### config.mk
export PLATFORM = asap7
export DESIGN_NAME = duty_cycle_controller
export DESIGN_NICKNAME = d
export VERILOG_FILES = /design/src/rtl/duty_cycle_controller_pkg.sv /design/src/rtl/duty_cycle_controller_button_debouncer.sv /design/src/rtl/duty_cycle_controller.sv
export SDC_FILE = /design/constraint.sdc
export NUM_CORES = 1
export LEC_CHECK = 0
export ABC_CLOCK_PERIOD_IN_PS = 410
export BUFFER_PORTS_ARGS = -buffer_cell BUFx2_ASAP7_75t_R
export CAP_MARGIN = 0
export CELL_PAD_IN_SITES_DETAIL_PLACEMENT = 0
export CELL_PAD_IN_SITES_GLOBAL_PLACEMENT = 2
export CORE_MARGIN = 2
export CORE_UTILIZATION = 30
export CORNER = BC
export CTS_BUF_LIST = BUFx2_ASAP7_75t_R
export DETAILED_ROUTE_END_ITERATION = 7
export PLACE_DENSITY = 0.69
export SYNTH_ARGS = -nofsm -noshare
export SYNTH_HDL_FRONTEND = slang
export SYNTH_SLANG_ARGS = --single-unit
export TNS_END_PERCENT = 10
### constraint.sdc
# times in ps, capacitances in fF
create_clock -name clk -period 410 [get_ports clk]
set_input_delay 82 -clock clk [delete_from_list [all_inputs] [get_ports clk]]
set_output_delay 82 -clock clk [all_outputs]
set_load 3 [all_outputs]
### src/rtl/duty_cycle_controller_pkg.sv
// Shared definitions for the duty-cycle controller and the PWM generator it feeds.
// The repeat FSM type is only used when DUTY_AUTOREPEAT_EN is defined.
package duty_cycle_controller_pkg;

  localparam int DUTY_W           = 7;
  localparam int DUTY_MAX_DEFAULT = 100;

  typedef enum logic [1:0] {
    IDLE,
    HOLD,
    REPEAT
  } repeat_state_t;

endpackage

### src/rtl/duty_cycle_controller_button_debouncer.sv
// One push-button channel: 2-flop synchroniser, counter debounce and a registered
// one-cycle press pulse on each accepted 0->1 change of the stable level.
module button_debouncer
  import duty_cycle_controller_pkg::*;
#(
  parameter int DEBOUNCE_CYCLES = 4
) (
  input  logic clk,
  input  logic rst,
  input  logic btn,
  output logic level,
  output logic press
);

  localparam int CNT_W = $clog2(DEBOUNCE_CYCLES + 1);
  localparam logic [CNT_W-1:0] CNT_LAST = CNT_W'(DEBOUNCE_CYCLES - 1);

  logic             sync_a;
  logic             sync_b;
  logic             level_prev;
  logic [CNT_W-1:0] cnt;

  // The level flips on the DEBOUNCE_CYCLES-th consecutive differing sample.
  always_ff @(posedge clk or posedge rst) begin
    if (rst) begin
      sync_a     <= 1'b0;
      sync_b     <= 1'b0;
      level      <= 1'b0;
      level_prev <= 1'b0;
      cnt        <= '0;
      press      <= 1'b0;
    end else begin
      sync_a     <= btn;
      sync_b     <= sync_a;
      if (sync_b != level) begin
        if (cnt == CNT_LAST) begin
          level <= sync_b;
          cnt   <= '0;
        end else begin
          cnt <= cnt + CNT_W'(1);
        end
      end else begin
        cnt <= '0;
      end
      level_prev <= level;
      press      <= level & ~level_prev;
    end
  end

endmodule

### src/rtl/duty_cycle_controller.sv
// Turns two debounced push-buttons into a saturating 7-bit duty-cycle command.
// Define DUTY_AUTOREPEAT_EN to keep stepping while a single button is held.
module duty_cycle_controller
  import duty_cycle_controller_pkg::*;
#(
  parameter int DEBOUNCE_CYCLES = 4,
  parameter int STEP            = 10,
  parameter int DUTY_MAX        = DUTY_MAX_DEFAULT,
  parameter int DUTY_INIT       = 0,
  parameter int REPEAT_DELAY    = 50,
  parameter int REPEAT_PERIOD   = 10
) (
  input  logic              clk,
  input  logic              rst,
  input  logic              btn_up,
  input  logic              btn_down,
  output logic [DUTY_W-1:0] duty_cycle,
  output logic              at_max,
  output logic              at_min
);

  localparam logic [7:0]        STEP8  = 8'(STEP);
  localparam logic [7:0]        MAX8   = 8'(DUTY_MAX);
  localparam logic [DUTY_W-1:0] MAX_D  = DUTY_W'(DUTY_MAX);
  localparam logic [DUTY_W-1:0] INIT_D = DUTY_W'(DUTY_INIT);

  logic up_level, up_press, down_level, down_press;
  logic up_step, down_step;
  logic [7:0] sum;
  logic [DUTY_W-1:0] duty_next;

  button_debouncer #(.DEBOUNCE_CYCLES(DEBOUNCE_CYCLES)) u_up (
    .clk(clk), .rst(rst), .btn(btn_up), .level(up_level), .press(up_press)
  );

  button_debouncer #(.DEBOUNCE_CYCLES(DEBOUNCE_CYCLES)) u_down (
    .clk(clk), .rst(rst), .btn(btn_down), .level(down_level), .press(down_press)
  );

`ifdef DUTY_AUTOREPEAT_EN
  localparam int RPT_MAXV = (REPEAT_DELAY > REPEAT_PERIOD) ? REPEAT_DELAY : REPEAT_PERIOD;
  localparam int RPT_W    = $clog2(RPT_MAXV + 1);
  localparam logic [RPT_W-1:0] DELAY_LAST  = RPT_W'(REPEAT_DELAY - 1);
  localparam logic [RPT_W-1:0] PERIOD_LAST = RPT_W'(REPEAT_PERIOD - 1);

  repeat_state_t    state, state_next;
  logic [RPT_W-1:0] rpt_cnt;
  logic             hold_up;
  logic             own_level, other_level, rpt_step;

  assign own_level   = hold_up ? up_level : down_level;
  assign other_level = hold_up ? down_level : up_level;

  // hold_up remembers which button started the hold so the FSM watches the right level.
  always_ff @(posedge clk or posedge rst) begin
    if (rst) begin
      state   <= IDLE;
      rpt_cnt <= '0;
      hold_up <= 1'b0;
    end else begin
      state <= state_next;
      if (state_next != state || rpt_step || state == IDLE) begin
        rpt_cnt <= '0;
      end else begin
        rpt_cnt <= rpt_cnt + RPT_W'(1);
      end
      if (state == IDLE && (up_press ^ down_press)) begin
        hold_up <= up_press;
      end
    end
  end

  always_comb begin
    state_next = state;
    case (state)
      IDLE:    if (up_press ^ down_press) state_next = HOLD;
      HOLD:    if (!own_level || other_level) state_next = IDLE;
               else if (rpt_cnt == DELAY_LAST) state_next = REPEAT;
      REPEAT:  if (!own_level || other_level) state_next = IDLE;
      default: state_next = IDLE;
    endcase
  end

  always_comb begin
    rpt_step = 1'b0;
    if (own_level && !other_level) begin
      case (state)
        HOLD:    rpt_step = (rpt_cnt == DELAY_LAST);
        REPEAT:  rpt_step = (rpt_cnt == PERIOD_LAST);
        default: rpt_step = 1'b0;
      endcase
    end
  end

  assign up_step   = up_press | (rpt_step & hold_up);
  assign down_step = down_press | (rpt_step & ~hold_up);
`else
  // Without auto-repeat the REPEAT_* parameters have no effect.
  logic repeat_params_unused;
  assign repeat_params_unused = REPEAT_DELAY[0] ^ REPEAT_PERIOD[0];

  assign up_step   = up_press;
  assign down_step = down_press;
`endif

  assign sum = {1'b0, duty_cycle} + STEP8;

  // Opposing steps in the same cycle cancel out.
  always_comb begin
    duty_next = duty_cycle;
    if (up_step && !down_step) begin
      duty_next = (sum > MAX8) ? MAX_D : DUTY_W'(sum);
    end else if (down_step && !up_step) begin
      duty_next = ({1'b0, duty_cycle} < STEP8) ? '0 : DUTY_W'({1'b0, duty_cycle} - STEP8);
    end
  end

  always_ff @(posedge clk or posedge rst) begin
    if (rst) begin
      duty_cycle <= INIT_D;
      at_max     <= (DUTY_INIT == DUTY_MAX);
      at_min     <= (DUTY_INIT == 0);
    end else begin
      duty_cycle <= duty_next;
      at_max     <= (duty_next == MAX_D);
      at_min     <= (duty_next == '0);
    end
  end

endmodule
# Word level (Yosys, flattened, before mapping)
# Cells that the tools add are included.
[totals]
elab_cells = 45
reg_bits = 25
inputBits = 4
out_inout_bits = 9
[classes]
reduce_logical = 7
n_bitwise = 4
order_cmp = 2
n_addsub = 4
eq_ne = 5
muxes = 8
[ops]
columns = ["cell", "n"]
rows = [
  ["$mux 7", 4],
  ["$mux 3", 4],
  ["$add 7x4->8 const B", 1],
  ["$gt 8x7->1 const B", 1],
  ["$eq 7x7->1 const B", 1],
  ["$logic_not 7->1", 1],
  ["$lt 7x4->1 const B", 1],
  ["$sub 7x4->7 const B", 1],
  ["$add 3x1->3 const B", 2],
  ["$eq 3x2->1 const B", 2],
  ["$reduce_and 2->1", 2],
  ["$and 1x1->1", 2],
  ["$logic_and 1x1->1", 2],
  ["$logic_not 1->1", 2],
  ["$ne 1x1->1", 2],
  ["$not 1->1", 2],
]

# Depth between registers and ports, before layout
# Gate-level depths: netlist (run 1).
[logic_depth]
ltp_word = 5
mapped_depth = 8
mapped_depth_nobuf = 6

# Modules after synthesis
# From an unflattened synthesis (run 1), not the netlist that was laid out.
[hier_totals]
hier_cells = 134
area_unflattened_um2 = 19.493
[modules_own_cells]
columns = ["module", "instances", "seq_area_each_um2", "cells_each", "area_per_inst_um2"]
rows = [
  ["duty_cycle_controller", 1, 3.412, 86, 10.745],
  ["button_debouncer", 2, 3.033, 24, 4.374],
]

# Worst setup path after synthesis (run 1)
# Ideal clock, no wire load.
[synth_path]
path_type = "reg2reg"
startpoint = "reg duty_cycle[2]"
endpoint = "reg at_max"
synth_period_minus_slack_ps = 202.0
path_buffers = 2
slack_ps = 208.0
arrival_time_ps = 187.1
t_required_ps = 395.1
setup_time_ps = 14.9
stages_incl_launch_ff = 9
path_cell_list = "DFFASRHQNx1 BUFx6f AO21x2 AND3x2 NAND2x1 OA211x2 BUFx6f OR4x1 NOR2x1"
[synth_via]
elab_chain_len = 5
elab_cells_between_ends = 9
classes_between = "2 x add/sub; 2 x order compare; 1 x eq/ne; 4 x mux"
[synth_rtl]
columns = ["element", "line", "source"]
rows = [
  ["start: declaration", "duty_cycle_controller.sv:17", "output logic [DUTY_W-1:0] duty_cycle,"],
  ["start signal: assignment", "duty_cycle_controller.sv:124", "duty_cycle <= duty_next;"],
  ["$add 7x4->8 or $lt 7x4->1 (tied branches)", "duty_cycle_controller.sv:106, duty_cycle_controller.sv:114", ""],
  ["$gt 8x7->1 or $mux 7 (tied branches)", "duty_cycle_controller.sv:112, duty_cycle_controller.sv:114", ""],
  ["$mux 7, on equally long branches", "duty_cycle_controller.sv:112, duty_cycle_controller.sv:113", ""],
  ["$mux 7 (*)", "duty_cycle_controller.sv:111", "if (up_step && !down_step) begin"],
  ["net duty_next[0]", "duty_cycle_controller.sv:30", "logic [DUTY_W-1:0] duty_next;"],
  ["$eq 7x7->1 (*)", "duty_cycle_controller.sv:125", "at_max <= (duty_next == MAX_D);"],
  ["end signal: assignment", "duty_cycle_controller.sv:121", "at_max <= (DUTY_INIT == DUTY_MAX);"],
  ["end signal: assignment", "duty_cycle_controller.sv:125", ""],
  ["end: declaration", "duty_cycle_controller.sv:18", "output logic at_max,"],
]
# Mark *: on every way through the listed nets, which the timed path passes. The rest lies on a longest branch.
# A chain may end at the register's enable or synchronous reset.

# Worst setup path in the final report (run 1)
[layout_path]
startpoint = "reg duty_cycle[1]"
endpoint = "out duty_cycle[1]"
# No word-level cell between the ends.

==> results of run 1 <==
## registers in the layout (all words and copies together) (netlist names)
| name | cells |
|---|---|
| u_down.sync_a | 1 |
| u_up.cnt | 3 |
| u_down.sync_b | 1 |
| u_down.press | 1 |
| u_down.level | 1 |
| at_max | 1 |
| u_up.sync_a | 1 |
| u_down.level_prev | 1 |
| u_down.cnt | 3 |
| at_min | 1 |
| u_up.level_prev | 1 |
| u_up.level | 1 |
| u_up.sync_b | 1 |
| u_up.press | 1 |
| duty_cycle | 7 |
## cell type report
class / count / area [µm²]
clock buffers: 4 / 0.292
fillers: 315 / 37.7
inverters: 20 / 0.889
multi-input cells: 70 / 7.67
flip-flops and latches: 25 / 9.48
well taps: 56 / 1.63
tie cells: 25 / 1.09
repair buffers: 12 / 0.875
## cell usage in the layout, fill, tap and decap left out, drive strengths merged
| cell type | n |
|---|---|
| AND2 | 8 |
| AND3 | 4 |
| AND4 | 3 |
| AO21 | 3 |
| AO22 | 1 |
| AO221 | 2 |
| AO32 | 2 |
| AOI21 | 3 |
| AOI211 | 2 |
| BUF | 16 |
| DFFASRHQN | 25 |
| INV | 20 |
| NAND2 | 5 |
| NAND3 | 1 |
| NOR2 | 8 |
| OA21 | 4 |
| OA211 | 3 |
| OAI22 | 1 |
| OR2 | 1 |
| OR3 | 5 |
| OR4 | 6 |
| TIEHI | 25 |
| XNOR2 | 3 |
| XOR2 | 5 |
## logic make-up (layout without fill, tap and decap cells)
family,Yosys count,count (layout),synth area share (%)
AND/OR/NAND/NOR,41,41,20.1
buffers and inverters,29,36,9.52
flip-flops,25,25,49.9
AO/OA/AOI/OAI,21,21,13.4
XOR/XNOR,8,8,6.83
other,1,25,0.230
## critical path, cell delays in order, from the launching register on
cell         delay (ps)
DFFASRHQNx1          68
INVx1                21
BUFx2                21
## where the power goes
group          internal [mW]  switching [mW]
clock network         0.0131          0.0252
registers              0.120          0.0486
logic                  0.117           0.107
total                  0.250           0.181
## through the flow
| stage | total power, mW | utilization (%) | cells |
|---|---|---|---|
| after detailed placement | 0.395 | 36.3 | 208 |
| after CTS | 0.434 | 36.8 | 212 |
| after global routing | 0.449 | 36.8 | 212 |
| after floorplan | 0.388 | - | 149 |
| after global placement | 0.395 | 36.3 | 208 |
| final | 0.431 | 36.8 | 212 |
## metal layers
metal  share of wire [%]  up-vias  GRT usage [%]
M7                     0        -              0
M6                     0        0              0
M5                   1.7        0          0.881
M4                   6.0       14          0.886
M3                    51       45           5.45
M2                    41      650           6.07
M1                     -      443              -
## path summary, 6_finish.rpt
kind | from | endpoint | slack, ps | depth (start not counted)
setup / recovery | duty_cycle[1]$_DFF_PP0_ | duty_cycle[1] | 183 | 2
hold / removal | u_down.sync_a$_DFF_PP0_ | u_down.sync_b$_DFF_PP0_ | 32 | 1
setup reg to reg | duty_cycle[2]$_DFF_PP0_ | at_min$_DFF_PP1_ | 188 | 6
hold reg to reg | u_down.sync_a$_DFF_PP0_ | u_down.sync_b$_DFF_PP0_ | 32 | 1
max in group asynchronous | rst | at_min$_DFF_PP1_ | 276 | 2
min in group asynchronous | rst | u_up.sync_a$_DFF_PP0_ | 78 | 2
==> flow_summary_export.csv, run 1 <==
group,metric,value,unit
floorplan,die_x,12.0,µm
setup_path,start_kind,"register",
clocking,clock_sinks,25,
floorplan,rows,28,
grt,overflow,0,
timing,post-route-worst-setup-slack,183,ps
cells_and_area,num_antenna_cells,0,
timing,finalSetupViolations,0,
power_and_ir_drop,p_per_area,19700,nW/µm²
timing,drv_slew,0,
timing,fmax,4.40,GHz
synthesis,synth_common_cells,"25 x DFFASRHQNx1, 19 x INVx1, 8 x AND2x2, 8 x NOR2x1, 6 x OR4x1",
timing,finClkSkew,3.02,ps
drt,route.detailed.drc,0,
drt,drtIter0Drc,80,
floorplan,start_util,31.9,%
grt,grt_pass1_wl,509,µm
clocking,htreeDepth,1,
synthesis,synthArstFlopShare,100,%
drt,wl,302,µm
power_and_ir_drop,power_leakage,9.45,nW
drt,wl_m4,18,µm
cells_and_area,layout-drive-gt1-share,28.2,%
status,outcome,"finished, final reports clean",
setup_path,end_kind,"output port",
floorplan,die-area,143,µm²
clocking,cts_setup_buffers,0,
place,pre_cts_ws,193,ps
drt,drt-wirelength-per-cell,1.42,µm
synthesis,avgSynthCellArea,0.152,µm²
synthesis,synthCells,125,
floorplan,die_h,12.0,µm
cells_and_area,fin_nets,161,
clocking,post_cts_resized,0,
synthesis,synth_cell_type_count,31,
grt,grt_max_degree,26,
clocking,root_buffer,"BUFx2",
drt,detail_route.first_pass.iterations,2,
drt,ant_nets,0,
floorplan,io-pin-count,13,
clocking,cts_hold_buffers,0,
drt,wl_m2,123,µm
clocking,clock_path_buffers,2,
timing,rsz0062_at_grt,"no",
clocking,cts_buffers,3,
synthesis,ys_seq_area_share,49.9,%
timing,min_period,227,ps
cells_and_area,areaGrowthSynthToFinish,15.4,%
synthesis,yosysMostFrequentCell,"DFFASRHQNx1",
place,gp_congestion,0.558,
synthesis,yosys.area.top_type,"DFFASRHQNx1",
drt,wl_m3,154,µm
clocking,clk_latency,35,ps
hold_path,hp-class,"reg2reg",
power_and_ir_drop,vdd_drop_max,0.00275,V
synthesis,ys_ff_latch,25,
synthesis,synth_area_leaders,"DFFASRHQNx1 50%, INVx1 4.4%, XOR2x2 4.2%, AND2x2 3.7%, NOR2x1 3.7%",
drt,vias,1152,
drt,vias_per_cell,5.43,
setup_path,required,328,ps
synthesis,synth_top_area_share,49.9,%
place,dpl.hpwl,239,µm
cells_and_area,design_area,21.9,µm²
setup_path,path_class,"reg2out",
synthesis,syn_area,19.0,µm²
grt,first_global_vias,1101,
synthesis,yosys_warnings,1,
timing,final_hold_viol_count,0,
timing,period_share,55.5,%
grt,grt_usage,2.73,%
flow_run,max_cap_violations,0,
timing,slew-limit-headroom,53.7,%
clocking,clkSlewWorstSetupHoldPaths,28,ps
setup_path,critPathMaxFanout,9,
place,numPortBuffers,12,
timing,setup_tns,0,ps
timing,worstMarginPinSlew,148,ps
timing,holdWs,32.2,ps
floorplan,core,59.6,µm²
clocking,cts_tree,"done",
synthesis,synth_ff_type,"DFFASRHQNx1",
place,placed_area,21.6,µm²
setup_path,critical_path_arrival,145,ps
Note: power is estimated with default switching activity, not from simulation.
==> run 2, diff against run 1 <==
- ABC_CLOCK_PERIOD_IN_PS: 410 -> 225
- clock period: 410 -> 225 ps (I/O delays scaled with it)
==> run 2 against run 1 <==
  * Routed wire length grew 3.6%
  * Register-to-register slack got worse by 180 ps
  * Critical path depth up 4
  * Setup slack worse by 170 ps
  * Clock-buffer cell count stayed put
  * Die area unchanged
  * Critical endpoint is now at_min$_DFF_PP1_
==> flow_summary_export.csv, run 2 (synthesized netlist as in run 1, its figures left out) <==
group,metric,value,unit
cells_and_area,mostFrequentLayoutCells,"25 x DFFASRHQNx1, 25 x TIEHIx1, 19 x INVx1, 16 x BUFx2",
setup_path,critPathSlowestCell,"DFFASRHQNx1",
grt,grt_pass1_wl,532,µm
power_and_ir_drop,power_leakage,10.0,nW
flow_run,max_cap_violations,0,
timing,final_hold_viol_count,0,
setup_path,path_buf_inv,0,
cells_and_area,fillers,316,
cells_and_area,fin_nets,168,
clocking,clock_path_buffers,2,
drt,drt-wirelength-per-cell,1.43,µm
floorplan,die-area,143,µm²
setup_path,crit_path_start,"duty_cycle[1]$_DFF_PP0_",
clocking,cts_tree,"done",
drt,route.detailed.drc,0,
floorplan,io-pin-count,13,
setup_path,start_kind,"register",
cells_and_area,top_register,"duty_cycle",
clocking,cts_buffers,3,
power_and_ir_drop,p_per_area,36200,nW/µm²
clocking,post_cts_resized,0,
grt,overflow,0,
drt,vias_per_cell,5.32,
timing,rsz0062_at_grt,"no",
floorplan,rows,28,
setup_path,end_kind,"register",
clocking,htreeDepth,1,
clocking,clock_sinks,25,
clocking,cts_hold_buffers,0,
setup_path,required,250,ps
drt,vias,1165,
grt,first_global_vias,1153,
clocking,root_buffer,"BUFx2",
timing,worstMarginPinSlew,105,ps
place,numPortBuffers,12,
cells_and_area,areaGrowthSynthToFinish,18.6,%
timing,setup_tns,0,ps
setup_path,rr_startpoint,"duty_cycle[1]$_DFF_PP0_",
drt,ant_nets,0,
hold_path,hp-class,"in2reg",
grt,grt_max_degree,18,
setup_path,worstPathCellList,"OA21x2 > OR4x1 > AND4x1 > AO221x2 > OR4x1 > NOR2x1",
power_and_ir_drop,vdd_drop_max,0.00515,V
drt,detail_route.first_pass.iterations,4,
floorplan,die_h,12.0,µm
timing,min_period,213,ps
cells_and_area,num_antenna_cells,0,
cells_and_area,top_regs,"duty_cycle x7, u_down.cnt x3, u_up.cnt x3",
setup_path,critPathMaxFanout,7,
floorplan,start_util,31.9,%
timing,finClkSkew,2.89,ps
clocking,clk_latency,36,ps
cells_and_area,largest_register_ff_count,7,
setup_path,crit_top_cell,"OR4x1",
setup_path,path_class,"reg2reg",
place,dpl.hpwl,257,µm
clocking,clkSlewWorstSetupHoldPaths,29,ps
clocking,cts_setup_buffers,0,
grt,grt_usage,2.85,%
timing,drv_slew,0,
setup_path,crit_family,"simple AND/OR/NAND/NOR gates",
drt,drtIter0Drc,44,
setup_path,critical_path_arrival,238,ps
floorplan,die_x,12.0,µm
drt,wl,313,µm
timing,fmax,4.70,GHz
timing,slew-limit-headroom,67.3,%
setup_path,slowest_delay,63,ps
timing,period_share,94.5,%
hold_path,worstHoldStart,"btn_down",
status,outcome,"finished, final reports clean",
floorplan,core,59.6,µm²
timing,finalSetupViolations,0,
cells_and_area,layout-drive-gt1-share,31.3,%
cells_and_area,finish.utilization,37.8,%
place,gp_congestion,0.570,
[run 2: cell types whose count changed in the layout (fill, tap and decap cells not counted)]
| cell | previous run | this run |
|---|---|---|
| BUFx3 | 0 | 7 |
[run 2: power by group]
part | switching (mW) | internal, mW
registers | 0.0639 | 0.218
logic | 0.226 | 0.237
clock network | 0.0474 | 0.0239
[run 2: through the flow]
| stage | area, µm² | hold WS [ps] | instances | power [mW] | setup WS [ps] |
|---|---|---|---|---|---|
| floorplan | 20.0 | 30.8 | 149 | 0.706 | 23.0 |
| global placement | 22.2 | 31.2 | 215 | 0.747 | 18.8 |
| detailed placement | 22.2 | 31.4 | 215 | 0.750 | 16.0 |
| CTS | 22.5 | 4.36 | 219 | 0.820 | 12.6 |
| global route | 22.5 | 2.53 | 219 | 0.847 | 6.12 |
| finish | 22.5 | 5.29 | 219 | 0.816 | 12.3 |
[run 2: layout make-up]
type | count | area, µm² | area share, %
Sequential cell | 25 | 9.48 | 42.0
Multi-Input combinational cell | 70 | 7.67 | 34.0
Tap cell | 56 | 1.63 | 7.24
Timing Repair Buffer | 19 | 1.49 | 6.60
Tie cell | 25 | 1.09 | 4.85
Inverter | 20 | 0.889 | 3.95
Clock buffer | 4 | 0.292 | 1.29
[run 2: path summary, 6_finish.rpt]
check,to,slack [ps],depth (start not counted)
setup / recovery,at_min$_DFF_PP1_,12,6
hold / removal,u_down.sync_a$_DFF_PP0_,5,1
setup reg to reg,at_min$_DFF_PP1_,12,6
hold reg to reg,u_down.sync_b$_DFF_PP0_,32,1
max in group asynchronous,u_down.cnt[2]$_DFF_PP0_,141,3
min in group asynchronous,u_up.level$_DFFE_PP0P_,27,2
[run 2: per-layer routing]
| layer | vias up | routed length [µm] | GRT usage [%] |
|---|---|---|---|
| M5 | 0 | 4 | 0.704 |
| M1 | 457 | - | - |
| M7 | - | 0 | 0 |
| M3 | 43 | 158 | 5.89 |
| M6 | 0 | 0 | 0 |
| M2 | 656 | 131 | 6.26 |
| M4 | 9 | 19 | 0.943 |
==> run 3, diff against run 2 <==
- REMOVE_ABC_BUFFERS: unset -> 1
- SLEW_MARGIN: unset -> 20
==> run 3 against run 2 <==
  * First-iteration DRC count is 30% higher
  * Non-clock buffer count unchanged
  * Worst hold slack worse by 2.3 ps
  * Maximum frequency is 0.64% lower
  * Die area unchanged
  * Utilization barely moved
  * Critical path type unchanged
  * Via count rose by 2.7%
  * Cell count unchanged
  * Setup slack lost 1.4 ps
==> flow_summary_export.csv, run 3 (synthesized netlist as in run 1, its figures left out) <==
group,metric,value,unit
cells_and_area,fillers,308,
cells_and_area,largest_register_ff_count,7,
clocking,cts_buffers,3,
drt,wl_m4,18,µm
setup_path,worstPathCellList,"OA21x2 > OR4x1 > AND4x1 > AO221x2 > OR4x1 > NOR2x1",
setup_path,path_class,"reg2reg",
floorplan,die-area,143,µm²
power_and_ir_drop,p_switching,0.340,mW
grt,first_global_vias,1137,
clocking,cts_setup_buffers,0,
setup_path,rr_endpoint,"at_min$_DFF_PP1_",
timing,final_hold_viol_count,0,
hold_path,hp-class,"in2reg",
flow_run,max_cap_violations,0,
timing,min_period,214,ps
setup_path,critPathMaxFanout,7,
timing,setup_tns,0,ps
setup_path,path_buf_inv,0,
drt,detail_route.first_pass.iterations,2,
timing,fmax,4.67,GHz
place,gp_congestion,0.565,
setup_path,crit_top_cell,"OR4x1",
setup_path,crit_family,"simple AND/OR/NAND/NOR gates",
floorplan,rows,28,
drt,drt-wirelength-per-cell,1.41,µm
power_and_ir_drop,power_leakage,10.0,nW
timing,rsz0062_at_grt,"no",
power_and_ir_drop,p_sw_share,41.7,%
cells_and_area,layout-drive-gt1-share,31.3,%
cells_and_area,top_register,"duty_cycle",
power_and_ir_drop,p_per_area,36200,nW/µm²
drt,wl_m3,161,µm
grt,grt_usage,2.81,%
clocking,root_buffer,"BUFx2",
grt,overflow,0,
setup_path,r2r_cells,6,
power_and_ir_drop,power_frac_seq,35.3,%
timing,period_share,95.1,%
cells_and_area,mostFrequentLayoutCells,"25 x DFFASRHQNx1, 25 x TIEHIx1, 19 x INVx1, 15 x BUFx2",
setup_path,crit_path_start,"duty_cycle[1]$_DFF_PP0_",
drt,wl_m2,117,µm
setup_path,required,248,ps
drt,drtIter0Drc,57,
power_and_ir_drop,p_comb_share,56.2,%
grt,grt_pass1_wl,522,µm
drt,vias_per_cell,5.47,
clocking,cts_tree,"done",
power_and_ir_drop,vdd_drop_max,0.00505,V
clocking,clock_path_buffers,2,
drt,route.detailed.drc,0,
floorplan,io-pin-count,13,
setup_path,start_kind,"register",
drt,ant_nets,0,
setup_path,slowest_delay,63,ps
clocking,clock_sinks,25,
cells_and_area,top_regs,"duty_cycle x7, u_down.cnt x3, u_up.cnt x3",
setup_path,regToRegSetupSlack,11,ps
power_and_ir_drop,finalPower,0.814,mW
cells_and_area,fin_nets,168,
place,numPortBuffers,12,
floorplan,start_util,31.9,%
floorplan,die_x,12.0,µm
clocking,htreeDepth,1,
drt,vias,1197,
cells_and_area,num_antenna_cells,0,
timing,slew-limit-headroom,69.7,%
timing,holdWs,2.97,ps
timing,drv_slew,0,
setup_path,rr_startpoint,"duty_cycle[1]$_DFF_PP0_",
timing,finClkSkew,3.44,ps
setup_path,end_kind,"register",
cells_and_area,finish.utilization,37.8,%
cells_and_area,areaGrowthSynthToFinish,18.6,%
floorplan,core,59.6,µm²
setup_path,crit_cells,6,
clocking,post_cts_resized,0,
place,placed_area,22.2,µm²
cells_and_area,design_area,22.5,µm²
setup_path,endpoint,"at_min$_DFF_PP1_",
power_and_ir_drop,power.share.clock,8.6,%
clocking,cts_hold_buffers,0,
clocking,clk_latency,36,ps
place,dpl.hpwl,253,µm
drt,wl,308,µm
floorplan,die_h,12.0,µm
power_and_ir_drop,p_int,0.475,mW
clocking,clkSlewWorstSetupHoldPaths,32,ps
setup_path,critical_path_arrival,237,ps
timing,finalSetupViolations,0,
setup_path,critPathSlowestCell,"DFFASRHQNx1",
timing,worstMarginPinSlew,96.9,ps
grt,grt_max_degree,17,
status,outcome,"finished, final reports clean",
-- run 3: cell types whose count changed in the layout (fill, tap and decap cells not counted), sizes merged --
cell,change
BUF,-1
INV,+1
-- run 3: routing by layer --
metal	part of all wire, %	track usage, %	vias up
M6	0	0	0
M7	0	0	-
M5	3.6	1.09	0
M4	5.8	0.857	13
M3	52	5.91	56
M2	38	5.77	670
M1	-	-	458
-- run 3: metrics by stage --
| step | instances | worst slack (ps) |
|---|---|---|
| floorplan | 140 | 17.3 |
| global placement | 215 | 18.5 |
| detailed placement | 215 | 17.1 |
| CTS | 219 | 10.0 |
| global route | 219 | 2.45 |
| finish | 219 | 10.9 |
-- run 3: worst min-delay path by stage --
stage	from	slack, ps	cells past startpoint	to
after floorplan	u_down.sync_a$_DFF_PP0_	31	1	u_down.sync_b$_DFF_PP0_
after global routing	btn_down	0.4	1	u_down.sync_a$_DFF_PP0_
final	btn_down	3	1	u_down.sync_a$_DFF_PP0_
after CTS	btn_down	3	1	u_down.sync_a$_DFF_PP0_
after global placement	u_up.sync_a$_DFF_PP0_	32	1	u_up.sync_b$_DFF_PP0_
after detailed placement	u_down.sync_a$_DFF_PP0_	32	1	u_down.sync_b$_DFF_PP0_
-- run 3: power groups by stage --
stage	combinational, mW	clock (mW)	sequential, mW
floorplan	0.356	0	0.300
global placement	0.456	0	0.292
detailed placement	0.457	0	0.293
CTS	0.459	0.0722	0.287
global route	0.476	0.0774	0.293
finish	0.457	0.0697	0.287
-- run 3: final cells by class --
cell class	instances	area, µm²	share of cell area [%]
tap	56	1.63	7.25
timing repair buffer	19	1.49	6.60
clock buffer	3	0.219	0.971
clock inverter	1	0.0583	0.259
inverter	20	0.889	3.95
multi-input combinational	70	7.67	34.0
sequential	25	9.48	42.1
tie	25	1.09	4.85
